==> src/rtl/ghr_hash_queue.sv <==
`default_nettype none
// +----------------------------------------------------------------------------+
// | Module   : ghr_hash_queue                                                  |
// | Brief    : Speculative GHR + PC hash for choice-table lookup, with an      |
// |            in-flight branch queue that replays hashes at resolution.       |
// | Revision : 1.0  initial release                                            |
// +----------------------------------------------------------------------------+
module ghr_hash_queue #(
    parameter int ch_width = 14,
    parameter int q_depth  = 8
) (
    input  logic                clk,
    input  logic                rst,
    input  logic [31:0]         pc,
    input  logic                pdc_valid,
    input  logic                pdc_taken,
    output logic [ch_width-1:0] hashed_pc,
    output logic                q_full,
    input  logic                ex_valid,
    input  logic                ex_mispredict,
    input  logic                ex_taken,
    output logic [ch_width-1:0] hashed_pc_update,
    output logic                update_en,
    output logic [ch_width-1:0] ghr_spec
);

    localparam int                 c_PTR_W   = $clog2(q_depth);
    localparam logic [c_PTR_W:0]   c_DEPTH   = (c_PTR_W+1)'(q_depth);
    localparam logic [c_PTR_W:0]   c_CNT_ONE = (c_PTR_W+1)'(1);
    localparam logic [c_PTR_W-1:0] c_PTR_ONE = c_PTR_W'(1);

    logic [ch_width-1:0] r_ghr;
    logic [ch_width-1:0] r_hpu;
    logic                r_upd_en;
    logic [c_PTR_W:0]    r_count;
    logic [c_PTR_W-1:0]  r_rptr;
    logic [c_PTR_W-1:0]  r_wptr;
    logic [ch_width-1:0] r_hash_mem [q_depth];
    logic [ch_width-1:0] r_ghr_mem  [q_depth];

    logic                w_empty;
    logic                w_pop;
    logic                w_flush;
    logic                w_push;
    logic [ch_width-1:0] w_head_hash;
    logic [ch_width-1:0] w_head_ghr;
    logic                w_unused_bits;

    assign hashed_pc        = pc[ch_width+1:2] ^ r_ghr;
    assign q_full           = (r_count == c_DEPTH);
    assign ghr_spec         = r_ghr;
    assign hashed_pc_update = r_hpu;
    assign update_en        = r_upd_en;

    assign w_empty     = (r_count == '0);
    assign w_head_hash = r_hash_mem[r_rptr];
    assign w_head_ghr  = r_ghr_mem[r_rptr];
    assign w_pop       = ex_valid & ~w_empty;
    assign w_flush     = w_pop & ex_mispredict;
    // A pop frees the head slot this cycle, so a full queue can still accept
    // a push alongside a non-mispredict pop.
    assign w_push      = pdc_valid & (~q_full | w_pop) & ~w_flush;

    assign w_unused_bits = ^{pc[31:ch_width+2], pc[1:0], w_head_ghr[ch_width-1]};

    always_ff @(posedge clk) begin
        if (rst) begin
            r_ghr    <= '0;
            r_hpu    <= '0;
            r_upd_en <= 1'b0;
            r_count  <= '0;
            r_rptr   <= '0;
            r_wptr   <= '0;
        end else begin
            r_upd_en <= w_pop;
            if (w_pop) begin
                r_hpu <= w_head_hash;
            end

            if (w_flush) begin
                r_ghr   <= {w_head_ghr[ch_width-2:0], ex_taken};
                r_count <= '0;
                r_rptr  <= r_rptr + c_PTR_ONE;
                r_wptr  <= r_rptr + c_PTR_ONE;
            end else begin
                if (w_push) begin
                    r_ghr  <= {r_ghr[ch_width-2:0], pdc_taken};
                    r_wptr <= r_wptr + c_PTR_ONE;
                end
                if (w_pop) begin
                    r_rptr <= r_rptr + c_PTR_ONE;
                end
                if (w_push && !w_pop) begin
                    r_count <= r_count + c_CNT_ONE;
                end else if (!w_push && w_pop) begin
                    r_count <= r_count - c_CNT_ONE;
                end
            end
        end
    end

    // Entry storage is never reset; occupancy and pointers define validity.
    always_ff @(posedge clk) begin
        if (!rst && w_push) begin
            r_hash_mem[r_wptr] <= hashed_pc;
            r_ghr_mem[r_wptr]  <= r_ghr;
        end
    end

endmodule
`default_nettype wire
==> config.mk <==
export PLATFORM = asap7
export DESIGN_NAME = ghr_hash_queue
export DESIGN_NICKNAME = d
export VERILOG_FILES = /design/src/rtl/ghr_hash_queue.sv
export SDC_FILE = /design/constraint.sdc
export NUM_CORES = 1
export LEC_CHECK = 0
export BUFFER_PORTS_ARGS = -buffer_cell BUFx2_ASAP7_75t_R
export CORE_MARGIN = 1
export CORE_UTILIZATION = 60
export CORNER = BC
export CTS_BUF_LIST = BUFx16f_ASAP7_75t_R
export DETAILED_ROUTE_END_ITERATION = 16
export PLACE_DENSITY = 0.79
export SYNTH_ARGS = -nofsm -noshare
export SYNTH_HDL_FRONTEND = slang
export SYNTH_SLANG_ARGS = --single-unit
==> constraint.sdc <==
# times in ps, capacitances in fF
create_clock -name clk -period 265 [get_ports clk]
set_input_delay 53 -clock clk [delete_from_list [all_inputs] [get_ports clk]]
set_output_delay 53 -clock clk [all_outputs]
set_load 2 [all_outputs]
# ---- Word-level counts from Yosys, hierarchy flattened
# Memory sizes are Yosys's and may differ from the RTL's. A register that Yosys moved wholly into a read port is not among the register bits.
# Cells that the tools add are included.
dict set report totals {
  regBits 25
  mem_bits_rw 224
  inputBits 39
  output_inout_bits 44
  word_cells 44
  n_memories 2
}
# name depth width read_ports rd_ports_with_merged_regs write_ports line_no
set mem_list {}
lappend mem_list {r_ghr_mem 8 14 1 1 1 39} ;# logic [ch_width-1:0] r_ghr_mem [q_depth];
lappend mem_list {r_hash_mem 8 14 1 1 1 38} ;# logic [ch_width-1:0] r_hash_mem [q_depth];
dict set report classes {
  add_sub_neg 4
  eq_ne 1
  muxes 12
  bitwise_logic 9
  reduce_logical 11
}
# op count
set ops {}
lappend ops {{$mux 14} 2}
lappend ops {{$mux 3} 6}
lappend ops {{$xor 14x14->14} 1}
lappend ops {{$mux 4} 2}
lappend ops {{$add 3x1->3 const B} 2}
lappend ops {{$reduce_bool 2->1} 3}
lappend ops {{$add 4x1->4 const B} 1}
lappend ops {{$and 1x1->1} 4}
lappend ops {{$eq 4x4->1 const B} 1}
lappend ops {{$logic_not 4->1} 1}
lappend ops {{$sub 4x1->4 const B} 1}
lappend ops {{$logic_and 1x1->1} 3}
lappend ops {{$logic_not 1->1} 3}
lappend ops {{$not 1->1} 3}
lappend ops {{$mux 1} 2}
lappend ops {{$reduce_or 2->1} 1}
lappend ops {{$or 1x1->1} 1}

# ---- Logic depth before layout (Yosys ltp)
# Gate-level depths: netlist of the first run.
dict set report depth {
  word_depth 10
  depth_mapped 8
  ltp_nobuf 7
}

# ---- Worst setup path after synthesis of the first run
# No wires, ideal clock.
dict set report synth_timing {
  kind {register to register}
  start {register r_count[1]}
  end {register r_count[1]}
  setup_ps 15.1
  t_arrival_ps 223.3
  t_required_ps 249.9
  setup_slack_ps 26.7
  stages_incl_launch_ff 8
  n_path_buf 1
  period_less_slack_ps 238.3
  cell_sequence {DFFHQNx1 -> NAND3x1 -> OA21x2 -> BUFx6f -> AND2x2 -> FAx1 -> OA21x2 -> OA21x2}
}
dict set report synth_between {
  elab_chain_cells 9
  elab_cells_between_ends 20
  cone_classes {2 x add/sub; 1 x eq/ne; 2 x mux; 8 x bitwise; 7 x reduce/logical}
}
# element line_no
set synth_rtl {}
lappend synth_rtl {{start: declaration} 35} ;# logic [c_PTR_W:0] r_count;
lappend synth_rtl {{start signal: assignment} 94} ;# r_count <= r_count + c_CNT_ONE;
lappend synth_rtl {{start signal: assignment} 96} ;# r_count <= r_count - c_CNT_ONE;
lappend synth_rtl {{$logic_not 4->1} 55} ;# assign w_empty = (r_count == '0);
lappend synth_rtl {{$not 1->1} 58} ;# assign w_pop = ex_valid & ~w_empty;
lappend synth_rtl {{$and 1x1->1} 58}
lappend synth_rtl {{$or 1x1->1 / $and 1x1->1 (equally long branches)} {62, 59}}
lappend synth_rtl {{$and 1x1->1 / $not 1->1 (equally long branches)} 62} ;# assign w_push = pdc_valid & (~q_full | w_pop) & ~w_flush;
lappend synth_rtl {{$and 1x1->1} 62}
lappend synth_rtl {{$logic_not 1->1} 95} ;# end else if (!w_push && w_pop) begin
lappend synth_rtl {{$logic_and 1x1->1} 95}
lappend synth_rtl {{$reduce_bool 2->1 (no source line)} -}
# Several ways; a longest one is shown, not always the timed one. The select of a mux whose other input is x is not followed.
# A chain may end at the register's enable or synchronous reset.

# ---- Final worst setup path of the first run
dict set report layout_timing {
  start {register r_count[2]}
  end {memory r_ghr_mem[5][7]}
}
dict set report layout_between {
  elab_chain_cells 9
  elab_cells_between_ends 13
  cone_classes {1 x eq/ne; 2 x mux; 8 x bitwise; 2 x reduce/logical}
}
# element line_no
set layout_rtl {}
lappend layout_rtl {{$logic_not 4->1} 55}
lappend layout_rtl {{$not 1->1} 58}
lappend layout_rtl {{$and 1x1->1} 58}
lappend layout_rtl {{$or 1x1->1 / $and 1x1->1 (equally long branches)} {62, 59}}
lappend layout_rtl {{$and 1x1->1 / $not 1->1 (equally long branches)} 62}
lappend layout_rtl {{$and 1x1->1 *} 62}
lappend layout_rtl {{$logic_and 1x1->1 *} 104} ;# if (!rst && w_push) begin
lappend layout_rtl {{$mux 1 *} 104}
lappend layout_rtl {{$mux 1 (not written as such) *} 106} ;# r_ghr_mem[r_wptr] <= r_ghr;
lappend layout_rtl {{end: declaration} 39}
# Mark *: on every way between the ends. The rest lies on a longest branch, timed or not.

==> reports/results.txt, run 1 <==
Count of yosys warnings during synthesis - 1
Overflow after GRT - 0
Clock-pin slew reported for the worst setup and hold paths after clock tree synthesis - 13 ps
Die Area - 363 um^2
Worst path required time - 308 ps
Maximum number of pins on one net before global-route repair - 33
Share of layout cells above drive strength 1 - 34.8%
Count of antenna-violating nets left after detailed routing - 0
Post-detailed-route DRC marker count - 0
Total of buffers placed on input and output ports - 64
Max Clk Rate - 3970 MHz
Count of cells resized by post-cts repair - 0
Post-synthesis net count - 1397
Top FF cell, synth - DFFHQNx1_ASAP7_75t_R
Vias per inst - 7.52
CTS tree - done
Max Fanout on Critical Path - 14
Detailed-router iteration count before antenna repair - 6
Total routing resource utilization after global routing - 10.9%
Transition time at the pin with the least slew margin - 93.9 ps
Starting density of the core - 61.3%
Fraction of registers with async set or reset after synthesis - 0%
Setup Skew - 6.03 ps
First-pass GRT wire length - 5.16 mm
Floorplan row count - 62
Half-perimeter wire length of the detailed placement result - 2.21 mm
Top post-synthesis cells by area - DFFHQNx1_ASAP7_75t_R (43%), NAND2x1_ASAP7_75t_R (8.9%), OA211x2_ASAP7_75t_R (8.2%)
Area growth, synth to finish - 6.09%
Max_slew headroom - 70.7%
Reported max-cap violation count - 0
Worst ir drop on vdd - 10.8 mV
Critical path data arrival time - 295 ps
Clock Tree Buf Depth - 3
Total power density per cell area - 34700 nW/um^2
Fin nets - 1421
Cell taking the most area after synthesis - DFFHQNx1_ASAP7_75t_R
Clock network latency to the later pin of the worst-skew pair - 55 ps
Sequential element share of the synthesized area - 43.1%
Worst Hold Launch - ex_taken
Area share of the largest cell type after synthesis - 43.1%
Worst Path Class, Setup - reg2reg
Global placer's final weighted congestion - 0.556
Num CTS Buffers - 15
Startpoint type of the worst setup path - register
Number of cells on the worst reg-to-reg path - 7
Clock Sinks - 258
Register-to-register setup slack - 13 ps
Worst-case hold path end point - ghr_spec[0]$_SDFFE_PP0P_
Ports - 83
Final wirelength - 3.33 mm
Status - complete, no violations
Final critical-path share of the clock period - 95.1%
Capture instance of the worst register-to-register path - r_ghr_mem[5][7]$_DFFE_PP_
Clk Tree Root Cell - BUFx16f_ASAP7_75t_R
Via count of the first global-routing pass - 10200
Final Max Tran Viols - 0
Diode insertion count for antenna repair - 0
Post-synthesis average cell area - 0.129 um^2
Leak - 129 nW
Via count - 11400
Final total power - 6.42 mW
Number of DRC violations after detailed-routing iteration 0 - 270
Commonest non-fill, non-tap cell in the layout - DFFHQNx1_ASAP7_75t_R
Endpoints failing hold - 0
Unrepaired setup endpoints after global routing - false
Total standard cell area after synthesis - 174 um^2
Final critical path time including I/O delays and setup - 252 ps
Number of flip-flops and latches in the synthesized netlist - 258
Count of H-tree levels built during CTS - 1
Worst flop-to-flop path startpoint - r_count[2]$_SDFFE_PP0P_
Die Width - 19.1 um
Count of endpoints failing setup in the final report - 0
Nature of the critical path endpoint - register
Post-CTS setup buffers - 0
Number of instances in the synthesized netlist - 1357
Setup total negative slack - 0 ps
Most frequent cells in the layout - DFFHQNx1_ASAP7_75t_R (256), NAND2x1_ASAP7_75t_R (177), INVx1_ASAP7_75t_R (152)
Post-detailed-route wirelength per cell - 2.20 um
Worst hold path type - in2reg
Hold-fix buffers, CTS - 0
Die extent in y - 19.1 um
Number of stages on the worst hold path - 2
Number of library cell types mapped by synthesis - 33
Total core area - 285 um^2
==> critical path, stage by stage (launching register included) <==
cell and delay [ps]:
DFFHQNx1_ASAP7_75t_R 50, NAND3x1_ASAP7_75t_R 30, OA21x2_ASAP7_75t_R 39, BUFx6f_ASAP7_75t_R 24
NAND2x1_ASAP7_75t_R 13, OR5x1_ASAP7_75t_R 34, BUFx3_ASAP7_75t_R 27, AOI21x1_ASAP7_75t_R 13
==> area by class of cell <==
cell class | instances | area (um^2)
clock inverters | 9 | 0.627
clock buffers | 16 | 5.13
multi-input cells | 846 | 84.2
well taps | 124 | 3.62
fillers | 1497 | 99.7
inverters | 148 | 6.47
flip-flops and latches | 258 | 75.3
repair buffers | 112 | 9.80
==> worst max-delay path by stage <==
stage | endpoint | cells past startpoint | start | slack (ps)
2_1_floorplan | r_count[1]$_SDFFE_PP0P_ | 7 | r_count[1]$_SDFFE_PP0P_ | 27
3_3_place_gp | r_ghr_mem[5][7]$_DFFE_PP_ | 7 | r_count[2]$_SDFFE_PP0P_ | 19
3_5_place_dp | r_ghr_mem[5][7]$_DFFE_PP_ | 7 | r_count[2]$_SDFFE_PP0P_ | 17
4_1_cts | r_ghr_mem[5][5]$_DFFE_PP_ | 7 | r_count[2]$_SDFFE_PP0P_ | 16
5_1_grt | r_ghr_mem[5][7]$_DFFE_PP_ | 7 | r_count[2]$_SDFFE_PP0P_ | 5
6_report | r_ghr_mem[5][7]$_DFFE_PP_ | 7 | r_count[2]$_SDFFE_PP0P_ | 13
==> synth_stat cells (all sizes together) (21+ instances only) <==
master,count
DFFHQN,258
OR4,31
OA21,57
AO21,129
NOR2,81
INV,148
BUF,105
AOI21,55
NAND2,177
OA211,123
XNOR2,21
AND2,122
==> power by group <==
| part | internal, mW | switching, mW | total [mW] |
|---|---|---|---|
| logic | 1.22 | 1.07 | 2.29 |
| registers | 2.57 | 0.461 | 3.03 |
| clock network | 0.568 | 0.530 | 1.10 |
| total | 4.36 | 2.06 | 6.42 |
==> cells by family (layout without fill, tap and decap cells) <==
logic type      count (synthesis)  after routing  share of synthesized area [%]
flops                         258            258                           43.1
compound gates                385            385                           23.4
fa+ha+maj                       1              1                          0.117
buf+inv                       253            285                           8.62
simple gates                  438            438                           22.7
xor+xnor                       22             22                           2.02
==> sequential cells by signal (all words and copies together) (netlist names), named ones only <==
register and cells:
ghr_spec 14, hashed_pc_update 14, r_count 4, r_ghr_mem 104, r_wptr 3, r_rptr 3
r_hash_mem 112, update_en 1
==> metrics by stage <==
stage / cells / hold slack [ps] / setup WS, ps / util (%) / area, um^2
floorplan: 1357 / 36.5 / 26.7 / - / 174
global placement: 1488 / 37.2 / 19.4 / 63.0 / 179
detailed placement: 1488 / 37.5 / 17.3 / 63.0 / 179
CTS: 1513 / 18.7 / 16.2 / 65.0 / 185
global route: 1513 / 19.0 / 5.48 / 65.0 / 185
finish: 1513 / 20.5 / 13.1 / 65.0 / 185
==> layer usage <==
| layer | wire, um | global-route usage [%] | share of wire (%) |
|---|---|---|---|
| M2 | 1280 | 26.5 | 38 |
| M4 | 300 | 1.63 | 9.0 |
| M7 | 0 | 0 | 0 |
| M3 | 1670 | 22.9 | 50 |
| M6 | 0 | 0 | 0 |
| M5 | 76 | 1.70 | 2.3 |
Note: power is estimated with default switching activity, not from simulation.
==> run 2, diff against run 1 <==
- CORE_ASPECT_RATIO: unset -> 0.8
- CORE_UTILIZATION: 60 -> 55
- PLACE_DENSITY: 0.79 -> 0.73
==> reports/results.txt, run 2 (synthesis gave the netlist of run 1 again) <==
Total core area - 311 um^2 (+9.3%)
Post-CTS setup buffers - 0 (unchanged)
Clock-pin slew reported for the worst setup and hold paths after clock tree synthesis - 14 ps (about the same)
CTS tree - done
Number of stages on the worst hold path - 2 (unchanged)
Most frequent cells in the layout - DFFHQNx1_ASAP7_75t_R (256), NAND2x1_ASAP7_75t_R (177), INVx1_ASAP7_75t_R (150)
Critical Path Source - r_count[1]$_SDFFE_PP0P_
Number of flip-flops under the largest register name - 112 (unchanged)
Via count of the first global-routing pass - 10100 (-0.57%)
Clock Tree Buf Depth - 3 (unchanged)
Fin nets - 1423 (+0.14%)
Wire length on M4 - 377 um (+26%)
Worst Hold Launch - ex_taken
Total power density per cell area - 34800 nW/um^2 (+0.23%)
Routed M2 length - 1.48 mm (+15%)
Overflow after GRT - 0 (unchanged)
Vias per inst - 7.58 (+0.83%)
Clock Sinks - 258 (unchanged)
Transition time at the pin with the least slew margin - 125 ps (+31.3 ps)
Share of layout cells above drive strength 1 - 35.0% (+0.19 points)
Worst path required time - 310 ps (+2 ps)
Unrepaired setup endpoints after global routing - false
Diode insertion count for antenna repair - 0 (unchanged)
Post-detailed-route DRC marker count - 0 (unchanged)
Max Clk Rate - 3900 MHz (-1.7%)
Final critical-path share of the clock period - 96.7% (+1.6 points)
Global placer's final weighted congestion - 0.558 (+0.27%)
Largest register by flop count - r_hash_mem
Count of antenna-violating nets left after detailed routing - 0 (unchanged)
Starting density of the core - 56.1% (-5.2 points)
Area growth, synth to finish - 6.01% (about the same)
Setup Skew - 5.64 ps (-0.385 ps)
Half-perimeter wire length of the detailed placement result - 2.25 mm (+1.7%)
Critical path data arrival time - 301 ps (+6 ps)
Max_slew headroom - 60.9% (-9.8 points)
Post-detailed-route wirelength per cell - 2.31 um (+5.0%)
Endpoints failing hold - 0 (unchanged)
Commonest non-fill, non-tap cell in the layout - DFFHQNx1_ASAP7_75t_R
Top flop regs - r_hash_mem: 112 flops, r_ghr_mem: 104 flops
Num CTS Buffers - 15 (unchanged)
Number of DRC violations after detailed-routing iteration 0 - 264 (-2.2%)
Wire length on M3 - 1.56 mm (-6.3%)
Startpoint type of the worst setup path - register
Die Area - 393 um^2 (+8.2%)
Via count - 11400 (+0.36%)
Leak - 130 nW (+0.33%)
Floorplan row count - 58 (-6.5%)
Worst Path Class, Setup - reg2reg
Final Max Tran Viols - 0 (unchanged)
Cell total after placement - 1482 (-0.40%)
Detailed-router iteration count before antenna repair - 4 (-2)
Setup total negative slack - 0 ps (unchanged)
Final critical path time including I/O delays and setup - 256 ps (+4.26 ps)
Number of cells on the worst reg-to-reg path - 6 (-1)
Count of cells resized by post-cts repair - 0 (unchanged)
Max Fanout on Critical Path - 16 (+2)
Final cell count without fillers - 1506 (-0.46%)
Hold-fix buffers, CTS - 0 (unchanged)
Nature of the critical path endpoint - register
Reported max-cap violation count - 0 (unchanged)
Die Width - 21.9 um (+15%)
Worst hold path type - in2reg
Count of endpoints failing setup in the final report - 0 (unchanged)
Ports - 83 (unchanged)
Final wirelength - 3.48 mm (+4.5%)
Number of inserted filler cells in the final layout - 1667 (+11%)
First-pass GRT wire length - 5.36 mm (+4.0%)
Maximum number of pins on one net before global-route repair - 105 (+220%)
Die extent in y - 17.9 um (-5.9%)
Total routing resource utilization after global routing - 10.6% (-0.33 points)
Count of H-tree levels built during CTS - 1 (unchanged)
Clock network latency to the later pin of the worst-skew pair - 54 ps (about the same)
Clk Tree Root Cell - BUFx16f_ASAP7_75t_R
Worst ir drop on vdd - 10.2 mV (-5.3%)
Total of buffers placed on input and output ports - 64 (unchanged)
Worst flop-to-flop path startpoint - r_count[1]$_SDFFE_PP0P_
Status - complete, no violations
==> run 2: changes by cell type in the layout (fill, tap and decap cells not counted), moves of 2 or more <==
cell,change
BUFx3_ASAP7_75t_R,+6
BUFx6f_ASAP7_75t_R,-5
INVx2_ASAP7_75t_R,+3
INVx1_ASAP7_75t_R,-2
==> run 2: critical path, stage by stage (launching register included) <==
cell and delay, ps:
DFFHQNx1_ASAP7_75t_R 56, AND4x2_ASAP7_75t_R 28, OR3x4_ASAP7_75t_R 45, AND5x1_ASAP7_75t_R 43
BUFx3_ASAP7_75t_R 32, NAND2x1_ASAP7_75t_R 13, OA21x2_ASAP7_75t_R 17
==> run 2: final cells by class <==
| type | instances | area, um^2 | share of cell area (%) |
|---|---|---|---|
| Clock buffer | 16 | 5.13 | 2.77 |
| Multi-Input combinational cell | 846 | 84.2 | 45.5 |
| Sequential cell | 258 | 75.3 | 40.7 |
| Inverter | 148 | 6.47 | 3.50 |
| Clock inverter | 8 | 0.481 | 0.260 |
| Timing Repair Buffer | 114 | 10.0 | 5.42 |
| Tap cell | 116 | 3.38 | 1.83 |
==> run 2: power by group <==
part	total, mW	internal [mW]	switching [mW]
logic	2.35	1.23	1.12
clock network	1.09	0.563	0.524
registers	3.00	2.57	0.422
total	6.43	4.36	2.07
==> run 2: path summary, 6_finish.rpt <==
kind / end / slack, ps
max: r_ghr_mem[6][3]$_DFFE_PP_ / 9
min: ghr_spec[0]$_SDFFE_PP0P_ / 19
max reg2reg: r_ghr_mem[6][3]$_DFFE_PP_ / 9
min reg2reg: r_ghr_mem[1][10]$_DFFE_PP_ / 37
==> run 2: per-layer routing <==
metal	vias to the layer above	part of all wire [%]	GRT usage, %
M1	4506	-	-
M2	6212	42	28.0
M3	651	45	20.0
M4	54	11	2.29
M5	0	1.7	1.29
M6	0	0	0
M7	-	0	0
==> run 2: metrics by stage <==
| stage | instance area (um^2) | utilization (%) | power, mW | worst slack, ps | hold slack (ps) |
|---|---|---|---|---|---|
| 4_1_cts | 185 | 59.4 | 6.44 | 15.2 | 16.2 |
| 3_5_place_dp | 179 | 57.6 | 5.39 | 10.2 | 37.6 |
| 6_report | 185 | 59.4 | 6.43 | 8.80 | 18.6 |
| 5_1_grt | 185 | 59.4 | 6.62 | 6.73 | 16.5 |
| 2_1_floorplan | 174 | - | 5.05 | 26.7 | 36.5 |
| 3_3_place_gp | 179 | 57.6 | 5.36 | 11.7 | 37.3 |
==> run 3, diff against run 2 <==
==> constraint.sdc (replaced) <==
# times in ps, capacitances in fF
create_clock -name clk -period 270 [get_ports clk]
set_input_delay 40.5 -clock clk [delete_from_list [all_inputs] [get_ports clk]]
set_output_delay 40.5 -clock clk [all_outputs]
set_load 2 [all_outputs]
==> reports/results.txt, run 3 (synthesis gave the netlist of run 1 again) <==
Status - complete, no violations
CTS tree - done
Count of H-tree levels built during CTS - 1 (unchanged)
Floorplan row count - 58 (unchanged)
Diode insertion count for antenna repair - 0 (unchanged)
Worst hold-check slack - 6.94 ps (-11.7 ps)
Worst setup slack before clock tree synthesis - 19.5 ps (+9.30 ps)
Transition time at the pin with the least slew margin - 110 ps (-15.4 ps)
Capture instance of the worst register-to-register path - r_ghr_mem[2][6]$_DFFE_PP_
Leak - 127 nW (-2.0%)
Final critical-path share of the clock period - 93.0% (-3.7 points)
Number of inserted filler cells in the final layout - 1630 (-2.2%)
Max Clk Rate - 3980 MHz (+2.0%)
Die Area - 393 um^2 (unchanged)
Die Width - 21.9 um (unchanged)
Final critical path time including I/O delays and setup - 251 ps (-5.02 ps)
Endpoints failing hold - 0 (unchanged)
Half-perimeter wire length of the detailed placement result - 2.20 mm (-2.0%)
Share of layout cells above drive strength 1 - 34.4% (-0.54 points)
Max Fanout on Critical Path - 18 (+2)
Clock Tree Buf Depth - 3 (unchanged)
Count of cells resized by post-cts repair - 0 (unchanged)
Area growth, synth to finish - 5.11%
Number of flip-flops under the largest register name - 112 (unchanged)
Post-detailed-route DRC marker count - 0 (unchanged)
Total power density per cell area - 34200 nW/um^2 (-1.6%)
Number of DRC violations after detailed-routing iteration 0 - 341 (+29%)
Hold-fix buffers, CTS - 0 (unchanged)
Worst-case hold path end point - ghr_spec[0]$_SDFFE_PP0P_
Post-CTS setup buffers - 0 (unchanged)
Die extent in y - 17.9 um (unchanged)
Final total power - 6.27 mW (-2.4%)
Post-detailed-route wirelength per cell - 2.29 um (-0.90%)
Num CTS Buffers - 14 (-1)
Worst flop-to-flop path startpoint - r_count[1]$_SDFFE_PP0P_
Max_slew headroom - 65.7% (+4.8 points)
Worst hold path type - in2reg
Nature of the critical path endpoint - register
Startpoint type of the worst setup path - register
Count of antenna-violating nets left after detailed routing - 0 (unchanged)
Worst setup slack after layout - 18.8 ps (+10.0 ps)
Fin nets - 1409 (-0.98%)
Unrepaired setup endpoints after global routing - false
Top flop regs - r_hash_mem: 112 flops, r_ghr_mem: 104 flops
Clock Sinks - 258 (unchanged)
Worst ir drop on vdd - 10.0 mV (-2.1%)
Final wirelength - 3.42 mm (-1.8%)
Largest register by flop count - r_hash_mem
Ports - 83 (unchanged)
Total of buffers placed on input and output ports - 64 (unchanged)
Via count - 11400 (+0.044%)
Register-to-register setup slack - 19 ps (+10 ps)
Vias per inst - 7.65 (+0.91%)
Overflow after GRT - 0 (unchanged)
Worst Hold Launch - ex_taken
Commonest non-fill, non-tap cell in the layout - DFFHQNx1_ASAP7_75t_R
Clk Tree Root Cell - BUFx16f_ASAP7_75t_R
Setup total negative slack - 0 ps (unchanged)
First-pass GRT wire length - 5.25 mm (-2.2%)
Total routing resource utilization after global routing - 10.3% (-0.22 points)
Maximum number of pins on one net before global-route repair - 55 (-48%)
Setup Skew - 7.01 ps (+1.36 ps)
Critical path data arrival time - 296 ps (-5 ps)
Via count of the first global-routing pass - 9762 (-3.8%)
Worst path required time - 315 ps (+5 ps)
Worst Path Class, Setup - reg2reg
Final Max Tran Viols - 0 (unchanged)
Number of cells on the worst reg-to-reg path - 6 (unchanged)
Reported max-cap violation count - 0 (unchanged)
Starting density of the core - 56.1% (unchanged)
Clock network latency to the later pin of the worst-skew pair - 55 ps (about the same)
Clock-pin slew reported for the worst setup and hold paths after clock tree synthesis - 14 ps (about the same)
Number of stages on the worst hold path - 2 (unchanged)
Detailed-router iteration count before antenna repair - 4 (unchanged)
Global placer's final weighted congestion - 0.554 (-0.59%)
Count of endpoints failing setup in the final report - 0 (unchanged)
Most frequent cells in the layout - DFFHQNx1_ASAP7_75t_R (256), NAND2x1_ASAP7_75t_R (177), INVx1_ASAP7_75t_R (149)
Total core area - 311 um^2 (unchanged)
## run 3: metal layers
| layer | vias to the layer above | global-route usage [%] | wire length (um) |
|---|---|---|---|
| M1 | 4479 | - | - |
| M2 | 6308 | 28.2 | 1510 |
| M3 | 586 | 19.1 | 1530 |
| M4 | 55 | 1.96 | 313 |
| M5 | 0 | 1.38 | 61 |
| M6 | 0 | 0 | 0 |
| M7 | - | 0 | 0 |
## run 3: stage by stage
step	std cells	util, %	area [um^2]
floorplan	1357	-	174
global placement	1469	57.1	178
detailed placement	1469	57.1	178
CTS	1493	58.9	183
global route	1493	58.9	183
finish	1493	58.9	183
## run 3: how the worst max path moves through the flow
stage                                  from                          to  slack [ps]  cells after the start
CTS                 r_count[1]$_SDFFE_PP0P_   r_ghr_mem[2][6]$_DFFE_PP_          21                      5
finish              r_count[1]$_SDFFE_PP0P_   r_ghr_mem[2][6]$_DFFE_PP_          19                      6
detailed placement  r_count[1]$_SDFFE_PP0P_     r_count[1]$_SDFFE_PP0P_          20                      6
global route        r_count[1]$_SDFFE_PP0P_  r_hash_mem[2][9]$_DFFE_PP_          11                      6
global placement    r_count[1]$_SDFFE_PP0P_   r_ghr_mem[2][7]$_DFFE_PP_          22                      5
floorplan           r_count[1]$_SDFFE_PP0P_     r_count[1]$_SDFFE_PP0P_          32                      7
## run 3: area by class of cell
class / instances / area (um^2) / share of cell area [%]
inverters: 148 / 6.47 / 3.53
flip-flops and latches: 258 / 75.3 / 41.0
clock inverters: 8 / 0.510 / 0.278
repair buffers: 101 / 8.43 / 4.60
multi-input cells: 846 / 84.2 / 45.9
clock buffers: 16 / 5.13 / 2.80
well taps: 116 / 3.38 / 1.84
## run 3: worst max-delay path, stage by stage, from the launching register on
cell and delay (ps):
DFFHQNx1_ASAP7_75t_R 55, AND4x2_ASAP7_75t_R 28, OR3x4_ASAP7_75t_R 46, AND5x1_ASAP7_75t_R 40
BUFx3_ASAP7_75t_R 34, NAND2x1_ASAP7_75t_R 13, OA21x2_ASAP7_75t_R 18
## run 3: power breakdown
part | internal [mW] | total [mW] | switching (mW)
clock | 0.553 | 1.07 | 0.516
combinational | 1.18 | 2.22 | 1.05
sequential | 2.52 | 2.98 | 0.459
total | 4.25 | 6.27 | 2.02
